==> src/rtl/snake_dir_ctrl.sv <==
// snake_dir_ctrl: turns debounced button presses into a short queue of legal
// direction changes and commits one entry per game-step tick.
module snake_dir_ctrl #(
    parameter logic [1:0]  INIT_DIR     = 2'd3,
    parameter int unsigned QUEUE_DEPTH  = 2,
    parameter logic [23:0] REPEAT_DELAY = 24'd12500000
) (
    input  logic       clk,
    input  logic       rst_n,
    input  logic [3:0] btn_i,
    input  logic       tick_i,
    output logic [1:0] dir_o,
    output logic       changed_o,
    output logic       drop_o,
    output logic [2:0] q_cnt_o
);

    localparam int unsigned PTR_W = (QUEUE_DEPTH > 2) ? 2 : 1;
    localparam int unsigned CNT_W = 24;
    localparam int unsigned DIR_W = 2;

    logic [3:0]       btn_q;
    logic [CNT_W-1:0] cnt_q, cnt_d;
    logic [DIR_W-1:0] mem_q [QUEUE_DEPTH];
    logic [DIR_W-1:0] mem_d [QUEUE_DEPTH];
    logic [PTR_W-1:0] head_q, head_d;
    logic [PTR_W-1:0] tail_q, tail_d;
    logic [2:0]       q_cnt_q, q_cnt_d;
    logic [DIR_W-1:0] dir_q, dir_d;
    logic             changed_q, changed_d;
    logic             drop_q, drop_d;

    logic [3:0]       rise;
    logic             rep_fire;
    logic             req_valid;
    logic [DIR_W-1:0] req_dir;
    logic [DIR_W-1:0] ref_dir;
    logic             full;
    logic             pop;
    logic             push;

    // Fixed priority: up > down > left > right; bit index equals direction code.
    function automatic logic [DIR_W-1:0] prio(input logic [3:0] v);
        if (v[0])      prio = 2'd0;
        else if (v[1]) prio = 2'd1;
        else if (v[2]) prio = 2'd2;
        else           prio = 2'd3;
    endfunction

    // Pointer advance with wrap at the queue depth.
    function automatic logic [PTR_W-1:0] ptr_next(input logic [PTR_W-1:0] p);
        ptr_next = (p == PTR_W'(QUEUE_DEPTH - 1)) ? '0 : p + PTR_W'(1);
    endfunction

    // Next-state: edge detect, auto-repeat, acceptance, queue push/pop.
    always_comb begin
        cnt_d     = cnt_q;
        mem_d     = mem_q;
        head_d    = head_q;
        tail_d    = tail_q;
        q_cnt_d   = q_cnt_q;
        dir_d     = dir_q;
        changed_d = 1'b0;
        drop_d    = 1'b0;
        rep_fire  = 1'b0;

        rise = btn_i & ~btn_q;

        if (rise != 4'd0 || btn_i == 4'd0) begin
            cnt_d = '0;
        end else if (REPEAT_DELAY != 24'd0 && cnt_q == REPEAT_DELAY - 24'd1) begin
            rep_fire = 1'b1;
            cnt_d    = '0;
        end else begin
            cnt_d = cnt_q + CNT_W'(1);
        end

        req_valid = (rise != 4'd0) || rep_fire;
        req_dir   = (rise != 4'd0) ? prio(rise) : prio(btn_i);

        // Reference is the newest queued entry, else the committed direction.
        ref_dir = (q_cnt_q != 3'd0) ? mem_q[tail_q - PTR_W'(1)] : dir_q;
        full    = (q_cnt_q == 3'(QUEUE_DEPTH));
        pop     = tick_i && (q_cnt_q != 3'd0);
        push    = req_valid && (req_dir != ref_dir) && (req_dir != (ref_dir ^ 2'b01))
                  && (!full || pop);

        if (push) begin
            mem_d[tail_q] = req_dir;
            tail_d        = ptr_next(tail_q);
        end
        if (pop) begin
            dir_d     = mem_q[head_q];
            head_d    = ptr_next(head_q);
            changed_d = 1'b1;
        end
        if (push && !pop)      q_cnt_d = q_cnt_q + 3'd1;
        else if (pop && !push) q_cnt_d = q_cnt_q - 3'd1;

        drop_d = req_valid && !push;
    end

    // State registers; reset is asynchronous and active-high on rst_n.
    always_ff @(posedge clk or posedge rst_n) begin
        if (rst_n) begin
            btn_q     <= 4'd0;
            cnt_q     <= '0;
            for (int i = 0; i < int'(QUEUE_DEPTH); i++) mem_q[i] <= '0;
            head_q    <= '0;
            tail_q    <= '0;
            q_cnt_q   <= 3'd0;
            dir_q     <= INIT_DIR;
            changed_q <= 1'b0;
            drop_q    <= 1'b0;
        end else begin
            btn_q     <= btn_i;
            cnt_q     <= cnt_d;
            mem_q     <= mem_d;
            head_q    <= head_d;
            tail_q    <= tail_d;
            q_cnt_q   <= q_cnt_d;
            dir_q     <= dir_d;
            changed_q <= changed_d;
            drop_q    <= drop_d;
        end
    end

    assign dir_o     = dir_q;
    assign changed_o = changed_q;
    assign drop_o    = drop_q;
    assign q_cnt_o   = q_cnt_q;

endmodule

==> config.mk <==
export PLATFORM = asap7
export DESIGN_NAME = snake_dir_ctrl
export DESIGN_NICKNAME = d
export VERILOG_FILES = /design/src/rtl/snake_dir_ctrl.sv
export SDC_FILE = /design/constraint.sdc
export NUM_CORES = 1
export LEC_CHECK = 0
export BUFFER_PORTS_ARGS = -buffer_cell BUFx2_ASAP7_75t_R
export CAP_MARGIN = 20
export CORE_MARGIN = 1
export CORE_UTILIZATION = 35
export CORNER = TC
export CTS_BUF_LIST = BUFx4_ASAP7_75t_R BUFx8_ASAP7_75t_R
export CTS_CLUSTER_DIAMETER = 50
export DETAILED_ROUTE_END_ITERATION = 6
export PLACE_DENSITY_LB_ADDON = 0.25
export SYNTH_ARGS = -nofsm -noshare
export SYNTH_HDL_FRONTEND = slang
export SYNTH_SLANG_ARGS = --single-unit
==> constraint.sdc <==
# times in ps, capacitances in fF
create_clock -name clk -period 396 [get_ports clk]
set_clock_uncertainty 10 [all_clocks]
set_input_delay 59.4 -clock clk [delete_from_list [all_inputs] [get_ports clk]]
set_output_delay 59.4 -clock clk [all_outputs]
set_load 2 [all_outputs]
### Word-level counts from Yosys, hierarchy flattened

Cells that the tools add are included.

| storage, ports and cells | value |
|---|---|
| register bits | 41 |
| input bits | 7 |
| output and inout bits | 7 |
| word-level logic and storage cells | 74 |

| cells by class | value |
|---|---|
| add/subtract/negate cells | 6 |
| magnitude comparators | 4 |
| eq/ne operators | 4 |
| mux-type cells | 26 |
| bitwise operators | 6 |
| reductions and logical operators | 18 |

Operator list:

| operator | count |
|---|---|
| 24-bit 2-to-1 mux | 2 |
| 2-bit 2-to-1 mux | 13 |
| 24-bit by 1-bit adder with 24-bit output, second input constant | 1 |
| 24-bit == test, second input constant | 1 |
| 1-bit logical AND | 8 |
| 1-bit 2-to-1 mux | 7 |
| 2-bit >= comparator, second input constant | 3 |
| 3-bit 2-to-1 mux | 2 |
| 1-bit NOT with 2-bit output | 3 |
| 4-bit bitwise AND | 1 |
| 4-bit bitwise mux | 1 |
| 4-bit zero test | 1 |
| 2-bit inequality test | 2 |
| 4-bit NOT | 1 |
| 4-bit nonzero test | 1 |
| 3-bit by 1-bit adder with 3-bit output, second input constant | 1 |
| 3-bit by 2-bit == test with 1-bit output, second input constant | 1 |
| 1-bit zero test | 3 |
| 1-bit logical OR | 3 |
| 3-bit nonzero test | 1 |
| 3-bit by 1-bit subtractor with 3-bit output, second input constant | 1 |
| 1-bit adder, second input constant | 2 |
| 2-bit demux with 1-bit select | 1 |
| 2-bit by 1-bit less-than comparator with 1-bit output, second input constant | 1 |
| other kinds (3) | 3 |

### Logic depth before layout (Yosys ltp)

Gate-level depths: netlist of run 1.

| depth | value |
|---|---|
| depth in word-level cells | 14 |
| mapped depth | 8 |
| gate-level depth less buffers | 7 |

### Least setup slack after synthesis of run 1

No wires, ideal clock.

| timing path | value |
|---|---|
| path type | register -> register |
| from | register cnt_q[0] |
| to | register cnt_q[20] |
| setup time | 18.8 ps |
| data arrival time | 318.5 ps |
| setup slack | 48.7 ps |
| stages on the path, launching flop included | 7 |
| path buffers | 0 |
| cell sequence | DFFASRHQNx1 -> OR5x2 -> OR3x2 -> OR3x1 -> OR3x1 -> XOR2x2 -> AND2x2 |

| on the way | value |
|---|---|
| longest elaborated chain between the ends | 3 |
| elaborated cells on any way between the ends | 4 |

Ends and longest elaborated chain:

| what | RTL line | source |
|---|---|---|
| start: declaration | 23 | `logic [CNT_W-1:0] cnt_q, cnt_d;` |
| start signal: assignment | 117 | `cnt_q <= cnt_d;` |
| 24-bit by 1-bit adder with 24-bit output / 24-bit == test (equally long branches) | 75, 71 |  |
| 24-bit 2-to-1 mux * | 71 | `end else if (REPEAT_DELAY != 24'd0 && cnt_q == REPEAT_DELAY - 24'd1) begin` |
| 24-bit 2-to-1 mux * | 69 | `if (rise != 4'd0 \|\| btn_i == 4'd0) begin` |
| via cnt_d[20] | 23 |  |

The timed path passes the listed nets; every way through them passes the cells marked *.
A chain may end at the register's enable or synchronous reset.

### Final worst setup path of run 1

Ends and elaborated chain as after synthesis.

==> flow_summary.ini, run 1 <==
[outcome]
status = complete, no violations

[synthesis]
syn_area_um2 = 30.3
yosys.area.top_type = DFFASRHQNx1
synth_cells = 198
synth.avg_cell_area_um2 = 0.153
synth_xor_area_share_pct = 5.29
ys_warn_count = 1
synth_compound_area_share_pct = 9.72
synth_top_area_share_pct = 51.3
synth.distinct_cells = 30
synthAdderAreaFrac_pct = 0
synth-async-reset-ratio_pct = 100
synth_comb_area_leader = simple AND/OR/NAND/NOR gates
synth.most_common_cell = DFFASRHQNx1
synth_simple_gate_area_share_pct = 30.5
ys_ff_latch = 41
ys_top_cells_by_area = DFFASRHQNx1 51%, AND3x1 8.1%, NAND2x1 6.6%
synth_seq_area_share_pct = 51.3
synth_common_cells = 41 x DFFASRHQNx1, 28 x AND3x1, 23 x NAND2x1, 16 x INVx1, 12 x AND2x2
synth_flop_cell = DFFASRHQNx1

[clock_network]
h-tree-depth = 2
postCtsSetupBuffers = 0
ctsRootBufferMaster = BUFx4
numCtsBuffers = 5
clk_pin_slew_ps = 22
cts.sinks = 41
clk_latency_ps = 56
clk_path_buf_depth = 2
cts_tree = built

[floorplanning]
dieArea_um2 = 128
ios = 14
die_w_um = 11.3
floorplan.core_area_um2 = 84.8
start_util_pct = 35.8
rows = 34
die_h_um = 11.3

[sta]
timing.slew.headroom_pct = 68.9
min_period_ps = 366
rsz0062_at_grt = false
timing.fmax_mhz = 2730
hold_violations = 0
worst_slew_pin_slew_ps = 99.6
setup_viol = 0
fin_setup_tns_ps = 0
finalMaxSlewViolations = 0
whs_ps = 3.26
period_share_pct = 92.4

[power_and_ir_drop]
power_density_mw_per_mm2 = 10000
worst_ir_drop_vdd_v = 0.00305
power_uw = 359
leakage_uw = 0.0221

[worst_setup_path]
worstReg2RegEnd = cnt_q[20]
rrSetupSlack_ps = 30
critPathLaunch = cnt_q[0]
end_kind = flip-flop
crit_chain = OR5x2, OR3x2, OR3x1, OR3x1, XOR2x2, AND2x2
max_stage_delay_ps = 79
critical_path.max_fanout = 7
crit_slowest_cell = DFFASRHQNx1
reg2regPathDepth = 6
cp_common_cell = OR3x1
critPathKind = flip-flop to flip-flop
arrival_ps = 396
rr_startpoint = cnt_q[0]
start_kind = flip-flop
required_ps = 426

[grt]
grtUsageTotal_pct = 4.79
grt-ovfl-total = 0
grt_max_degree = 32
grt_pass1_wl_um = 793
grt_pass1_vias = 1793

[finish]
nets = 266
drive_gt1_share_pct = 23.9
antenna_cells = 0
syn_to_final_growth_pct = 18.3

[hold_path]
min_path_type = input pin to flip-flop
hold_start = btn_i[1]
worstHoldEndpoint = btn_q[1]
hold_depth = 1

[route]
detail_route.first_pass.iterations = 2
wl_per_cell_um = 1.42
postRouteAntennaNets = 0
vias = 1919
drcViolationCount = 0
viasPerCell = 5.87
wl_um = 463
drtIter0Drc = 28

[run]
drv_cap = 0

[place]
io_buffers = 13
hpwl_um = 344
place.gp.congestion = 0.507
## worst max-delay path, delay by kind of cell (launching register included)
family,cells,cell delay [ps]
XOR/XNOR,1,37
flip-flops,1,79
AND/OR/NAND/NOR,5,222
## final cells by class
cell class,instances,area [µm²]
multi-input cells,137,13.8
fillers,447,48.9
repair buffers,17,1.25
clock buffers,7,0.787
tie cells,41,1.79
flip-flops and latches,41,15.5
well taps,68,1.98
inverters,16,0.700
## where the power goes
group	total, µW	leakage (µW)	switching [µW]	internal, µW
logic	147	0.0147	70.2	77.2
registers	139	0.00643	22.0	117
clock network	72.5	0.000955	36.7	35.8
## flip-flops by register name (all words and copies together), names as in the netlist
name / cells
cnt_q: 24
btn_q: 4
mem_q: 4
q_cnt_o: 3
dir_o: 2
changed_o: 1
drop_o: 1
head_q: 1
tail_q: 1
## cell families after synthesis
family / after synthesis
AO/OA/AOI/OAI: 27
XOR/XNOR: 10
buffers and inverters: 19
flip-flops: 41
other: 1
AND/OR/NAND/NOR: 100
## layer usage
layer  GRT usage, %  wire length (µm)  up-vias
M1                -                 -      754
M2             11.4               203     1104
M3             9.24               224       51
M4             1.83                27       10
M5             1.10                 7        0
M6                0                 0        0
M7                0                 0        -
## cell usage in the layout, fill, tap and decap left out, types with 2 or more instances in the layout
| cell type | instances |
|---|---|
| OR2x2 | 6 |
| OR5x1 | 2 |
| NOR2x1 | 3 |
| OAI21x1 | 7 |
| AND3x1 | 28 |
| XNOR2x2 | 5 |
| BUFx2 | 16 |
| INVx1 | 16 |
| AO21x1 | 7 |
| OR4x1 | 4 |
| TIEHIx1 | 41 |
| OR3x1 | 11 |
| AND4x1 | 4 |
| BUFx4 | 6 |
| NAND3x1 | 2 |
| DFFASRHQNx1 | 41 |
| AND2x2 | 12 |
| AOI21x1 | 4 |
| OA21x2 | 4 |
| XOR2x2 | 5 |
| NAND2x1 | 23 |
## stage by stage
stage	cells	utilization [%]	cell area (µm²)	setup WS, ps
6_report	327	42.3	35.9	30.3
5_1_grt	327	42.3	35.9	21.5
4_1_cts	326	42.2	35.8	31.2
3_5_place_dp	317	41.1	34.9	35.5
2_1_floorplan	238	-	32.1	48.7
3_3_place_gp	317	41.1	34.9	37.3
## how the worst max path moves through the flow
stage,to,depth (start not counted)
floorplan,cnt_q[20],6
global placement,cnt_q[20],6
detailed placement,cnt_q[20],6
CTS,cnt_q[20],6
global route,cnt_q[20],6
finish,cnt_q[20],6
## repair_timing
item	CTS	global route
hold buffers	2	1
hold endpoints to repair	2	1
gates resized for setup	0	0
(Power assumes the default switching activity.)
==> run 2: changes to the inputs <==
==> constraint.sdc (replaced) <==
# times in ps, capacitances in fF
create_clock -name clk -period 410 [get_ports clk]
set_clock_uncertainty 10 [all_clocks]
set_input_delay 61.5 -clock clk [delete_from_list [all_inputs] [get_ports clk]]
set_output_delay 61.5 -clock clk [all_outputs]
set_load 2 [all_outputs]
==> flow_summary.ini, run 2 (synthesis results as in run 1) <==
[route]
postRouteAntennaNets = 0
viasPerCell = 5.91
drcViolationCount = 0
drtIter0Drc = 54
wl_um = 460
vias = 1928
wl_per_cell_um = 1.41
detail_route.first_pass.iterations = 2

[floorplanning]
dieArea_um2 = 128
die_w_um = 11.3
die_h_um = 11.3
ios = 14
start_util_pct = 35.8
floorplan.core_area_um2 = 84.8
rows = 34

[place]
place.gp.congestion = 0.511
hpwl_um = 345
placedCellCount = 317
io_buffers = 13

[clock_network]
clk_pin_slew_ps = 23
cts.sinks = 41
cts.repair.resized = 0
numCtsBuffers = 5
ctsRootBufferMaster = BUFx4
h-tree-depth = 2
clk_latency_ps = 55
cts_tree = built
clk_path_buf_depth = 2

[sta]
fin_setup_tns_ps = 0
hold_violations = 0
timing.slew.headroom_pct = 45.3
period_share_pct = 89.6
setup_viol = 0
rsz0062_at_grt = false
worst_slew_pin_slew_ps = 175
timing.fmax_mhz = 2720
min_period_ps = 367
finalMaxSlewViolations = 0

[worst_setup_path]
rr_startpoint = cnt_q[0]
critical-path-top-delay-family = simple AND/OR/NAND/NOR gates
reg2regPathDepth = 6
critical_path.max_fanout = 7
arrival_ps = 396
required_ps = 438
critPathKind = flip-flop to flip-flop
path_depth = 6
path_buf_inv = 0
critPathLaunch = cnt_q[0]
rrSetupSlack_ps = 43
crit_chain = OR5x2, OR3x2, OR3x1, OR3x1, XOR2x2, AND2x2
start_kind = flip-flop
max_stage_delay_ps = 79
end_kind = flip-flop
crit_slowest_cell = DFFASRHQNx1
worstReg2RegEnd = cnt_q[20]
cp_common_cell = OR3x1
endpoint = cnt_q[20]

[grt]
grt-ovfl-total = 0
grtUsageTotal_pct = 4.84
grt_max_degree = 23
grt_pass1_wl_um = 809
grt_pass1_vias = 1837

[finish]
syn_to_final_growth_pct = 18.1
drive_gt1_share_pct = 23.6
fin_cells = 326
reg_top3 = cnt_q: 24 flops, btn_q: 4 flops, mem_q: 4 flops
largest_reg_flops = 24
antenna_cells = 0
nets = 265
regMostFlops = cnt_q
final_cell_mix = 41 x DFFASRHQNx1, 41 x TIEHIx1, 28 x AND3x1, 23 x NAND2x1, 16 x INVx1

[outcome]
status = complete, no violations

[power_and_ir_drop]
leakage_uw = 0.0220
worst_ir_drop_vdd_v = 0.00288
power_density_mw_per_mm2 = 9680

[hold_path]
min_path_type = input pin to flip-flop

[run]
drv_cap = 0
run 2: worst reg2reg max path: stages (launching register included):
cell         delay, ps
DFFASRHQNx1         79
OR5x2               68
OR3x2               52
OR3x1               44
OR3x1               42
XOR2x2              37
AND2x2              19
run 2: stage by stage:
stage                     util, %  hold slack [ps]  power, µW  cell area, µm²  worst slack [ps]
final                        42.2             3.38        346            35.8              42.7
after global routing         42.2            0.587        362            35.8              34.7
after CTS                    42.2             2.13        350            35.8              43.9
after detailed placement     41.1             48.1        280            34.9              49.3
after global placement       41.1             48.4        279            34.9              51.5
after floorplan                 -             41.1        260            32.1              62.7
run 2: how the worst min path moves through the flow:
stage,startpoint,to,slack (ps),cells past startpoint
global route,btn_i[0],btn_q[0],0.6,1
global placement,mem_q[2],mem_q[2],48,1
CTS,btn_i[0],btn_q[0],2,1
finish,btn_i[0],btn_q[0],3,1
detailed placement,mem_q[2],mem_q[2],48,1
floorplan,btn_i[0],btn_q[0],41,0
run 2: timing repair:
action	CTS	global route
setup endpoints to repair	0	0
setup buffers	0	0
hold buffers	2	0
endpoints found under the hold margin	2	0
run 2: power by group:
group	switching, µW	internal [µW]	total, µW
registers	21.2	113	134
clock network	35.6	34.5	70.1
logic	67.6	74.5	142
total	124	222	346
run 2: area by class of cell:
class | count | area [µm²]
clock buffers | 7 | 0.787
fillers | 439 | 49.0
inverters | 16 | 0.700
multi-input cells | 137 | 13.8
flip-flops and latches | 41 | 15.5
well taps | 68 | 1.98
tie cells | 41 | 1.79
repair buffers | 16 | 1.18
run 2: metal layers:
metal | share of wire, % | track usage [%] | wire (µm) | up-vias
M7 | 0 | 0 | 0 | -
M5 | 1.3 | 1.10 | 6 | 0
M4 | 5.9 | 1.73 | 27 | 13
M3 | 49 | 9.42 | 226 | 61
M6 | 0 | 0 | 0 | 0
M1 | - | - | - | 752
M2 | 43 | 11.5 | 199 | 1102
==> run 3: changes to the inputs <==
--- a/config.mk
+++ b/config.mk
@@ -7,6 +7,8 @@
 export LEC_CHECK = 0
 export BUFFER_PORTS_ARGS = -buffer_cell BUFx2_ASAP7_75t_R
 export CAP_MARGIN = 20
+export CELL_PAD_IN_SITES_DETAIL_PLACEMENT = 1
+export CELL_PAD_IN_SITES_GLOBAL_PLACEMENT = 1
 export CORE_MARGIN = 1
 export CORE_UTILIZATION = 35
 export CORNER = TC
==> flow_summary.ini, run 3 (synthesis results as in run 1) <==
[outcome]
status = complete, no violations

[worst_setup_path]
arrival_ps = 398
critPathKind = flip-flop to flip-flop
start_kind = flip-flop
required_ps = 440
critical_path.max_fanout = 7
end_kind = flip-flop

[clock_network]
holdBufCountCts = 2
clk_pin_slew_ps = 24
clk_latency_ps = 57
numCtsBuffers = 5
cts_tree = built
cts.repair.resized = 0
ctsRootBufferMaster = BUFx4
h-tree-depth = 2
postCtsSetupBuffers = 0
cts.sinks = 41
clk_path_buf_depth = 2

[sta]
timing.fmax_mhz = 2720
worst_slew_pin_slew_ps = 125
setup_viol = 0
hold_violations = 0
rsz0062_at_grt = false
min_period_ps = 367
finalMaxSlewViolations = 0
period_share_pct = 89.6
timing.slew.headroom_pct = 60.9
fin_setup_tns_ps = 0
whs_ps = 3.30

[grt]
grt_max_degree = 29
grt_pass1_wl_um = 865
grt_pass1_vias = 1970
grt-ovfl-total = 0
grtUsageTotal_pct = 5.27

[place]
io_buffers = 13
place.gp.congestion = 0.514
hpwl_um = 381

[route]
viasPerCell = 5.73
wl_um = 493
wl_m3_um = 259
wl_m4_um = 22
detail_route.first_pass.iterations = 3
drtIter0Drc = 60
drcViolationCount = 0
vias = 1879
postRouteAntennaNets = 0
dr.max_layer_used = M5
wl_per_cell_um = 1.50
drt-m2-wl_um = 201

[finish]
syn_to_final_growth_pct = 18.5
final_cell_mix = 41 x DFFASRHQNx1, 41 x TIEHIx1, 28 x AND3x1, 23 x NAND2x1
nets = 266
drive_gt1_share_pct = 24.2
reg_top3 = cnt_q: 24 flops, btn_q: 4 flops, mem_q: 4 flops
largest_reg_flops = 24
regMostFlops = cnt_q
antenna_cells = 0

[floorplanning]
die_w_um = 11.3
ios = 14
dieArea_um2 = 128
die_h_um = 11.3
rows = 34
floorplan.core_area_um2 = 84.8
start_util_pct = 35.8

[power_and_ir_drop]
p_clk_share_pct = 20.9
worst_ir_drop_vdd_v = 0.00229
p_sw_share_pct = 36.9
p_sw_uw = 129
p_comb_share_pct = 40.8
internal_power_uw = 220
power_density_mw_per_mm2 = 9700
leakage_uw = 0.0222
pwr-share-seq_pct = 38.4

[run]
drv_cap = 0

[hold_path]
min_path_type = input pin to flip-flop
==> run 3: path summary, 6_finish.rpt <==
check                      startpoint         to  slack [ps]  cells past startpoint
setup / recovery             cnt_q[0]  cnt_q[20]          43                      6
hold / removal               btn_i[1]   btn_q[1]           3                      1
setup reg to reg             cnt_q[0]  cnt_q[20]          43                      6
hold reg to reg              mem_q[2]   mem_q[2]          46                      1
max in group asynchronous       rst_n  cnt_q[22]         271                      3
min in group asynchronous       rst_n   btn_q[0]          18                      2
==> run 3: cell type report <==
class                           count  area, µm²
Fill cell                         540       48.8
Sequential cell                    41       15.5
Tap cell                           68       1.98
Clock buffer                        6      0.685
Clock inverter                      2      0.160
Tie cell                           41       1.79
Timing Repair Buffer               17       1.25
Inverter                           16      0.700
Multi-Input combinational cell    137       13.8
==> run 3: routing by layer <==
metal  up-vias  track usage, %
M6           0               0
M7           -               0
M2        1075            11.4
M4          10            1.57
M3          39            11.2
M1         755               -
M5           0            1.53
==> run 3: power by group through the flow <==
stage                     clock network (µW)  logic (µW)  registers [µW]
after floorplan                            0         132             128
after detailed placement                   0         143             137
after CTS                               74.4         144             134
final                                   72.7         142             134
after global routing                    78.1         150             136
after global placement                     0         143             137
==> run 3: stage by stage <==
stage               cell area [µm²]  cells  utilization (%)  power (µW)  setup slack [ps]
global placement               34.9    317             41.1         280              50.2
floorplan                      32.1    238                -         260              62.7
CTS                            35.9    327             42.3         352              42.5
global route                   35.9    328             42.4         364              31.9
finish                         35.9    328             42.4         348              42.8
detailed placement             34.9    317             41.1         280              47.9
==> run 3: critical path, stage by stage (launching register included) <==
cell and delay, ps:
DFFASRHQNx1 79, OR5x2 68, OR3x2 51, OR3x1 43
OR3x1 41, XOR2x2 37, AND2x2 19
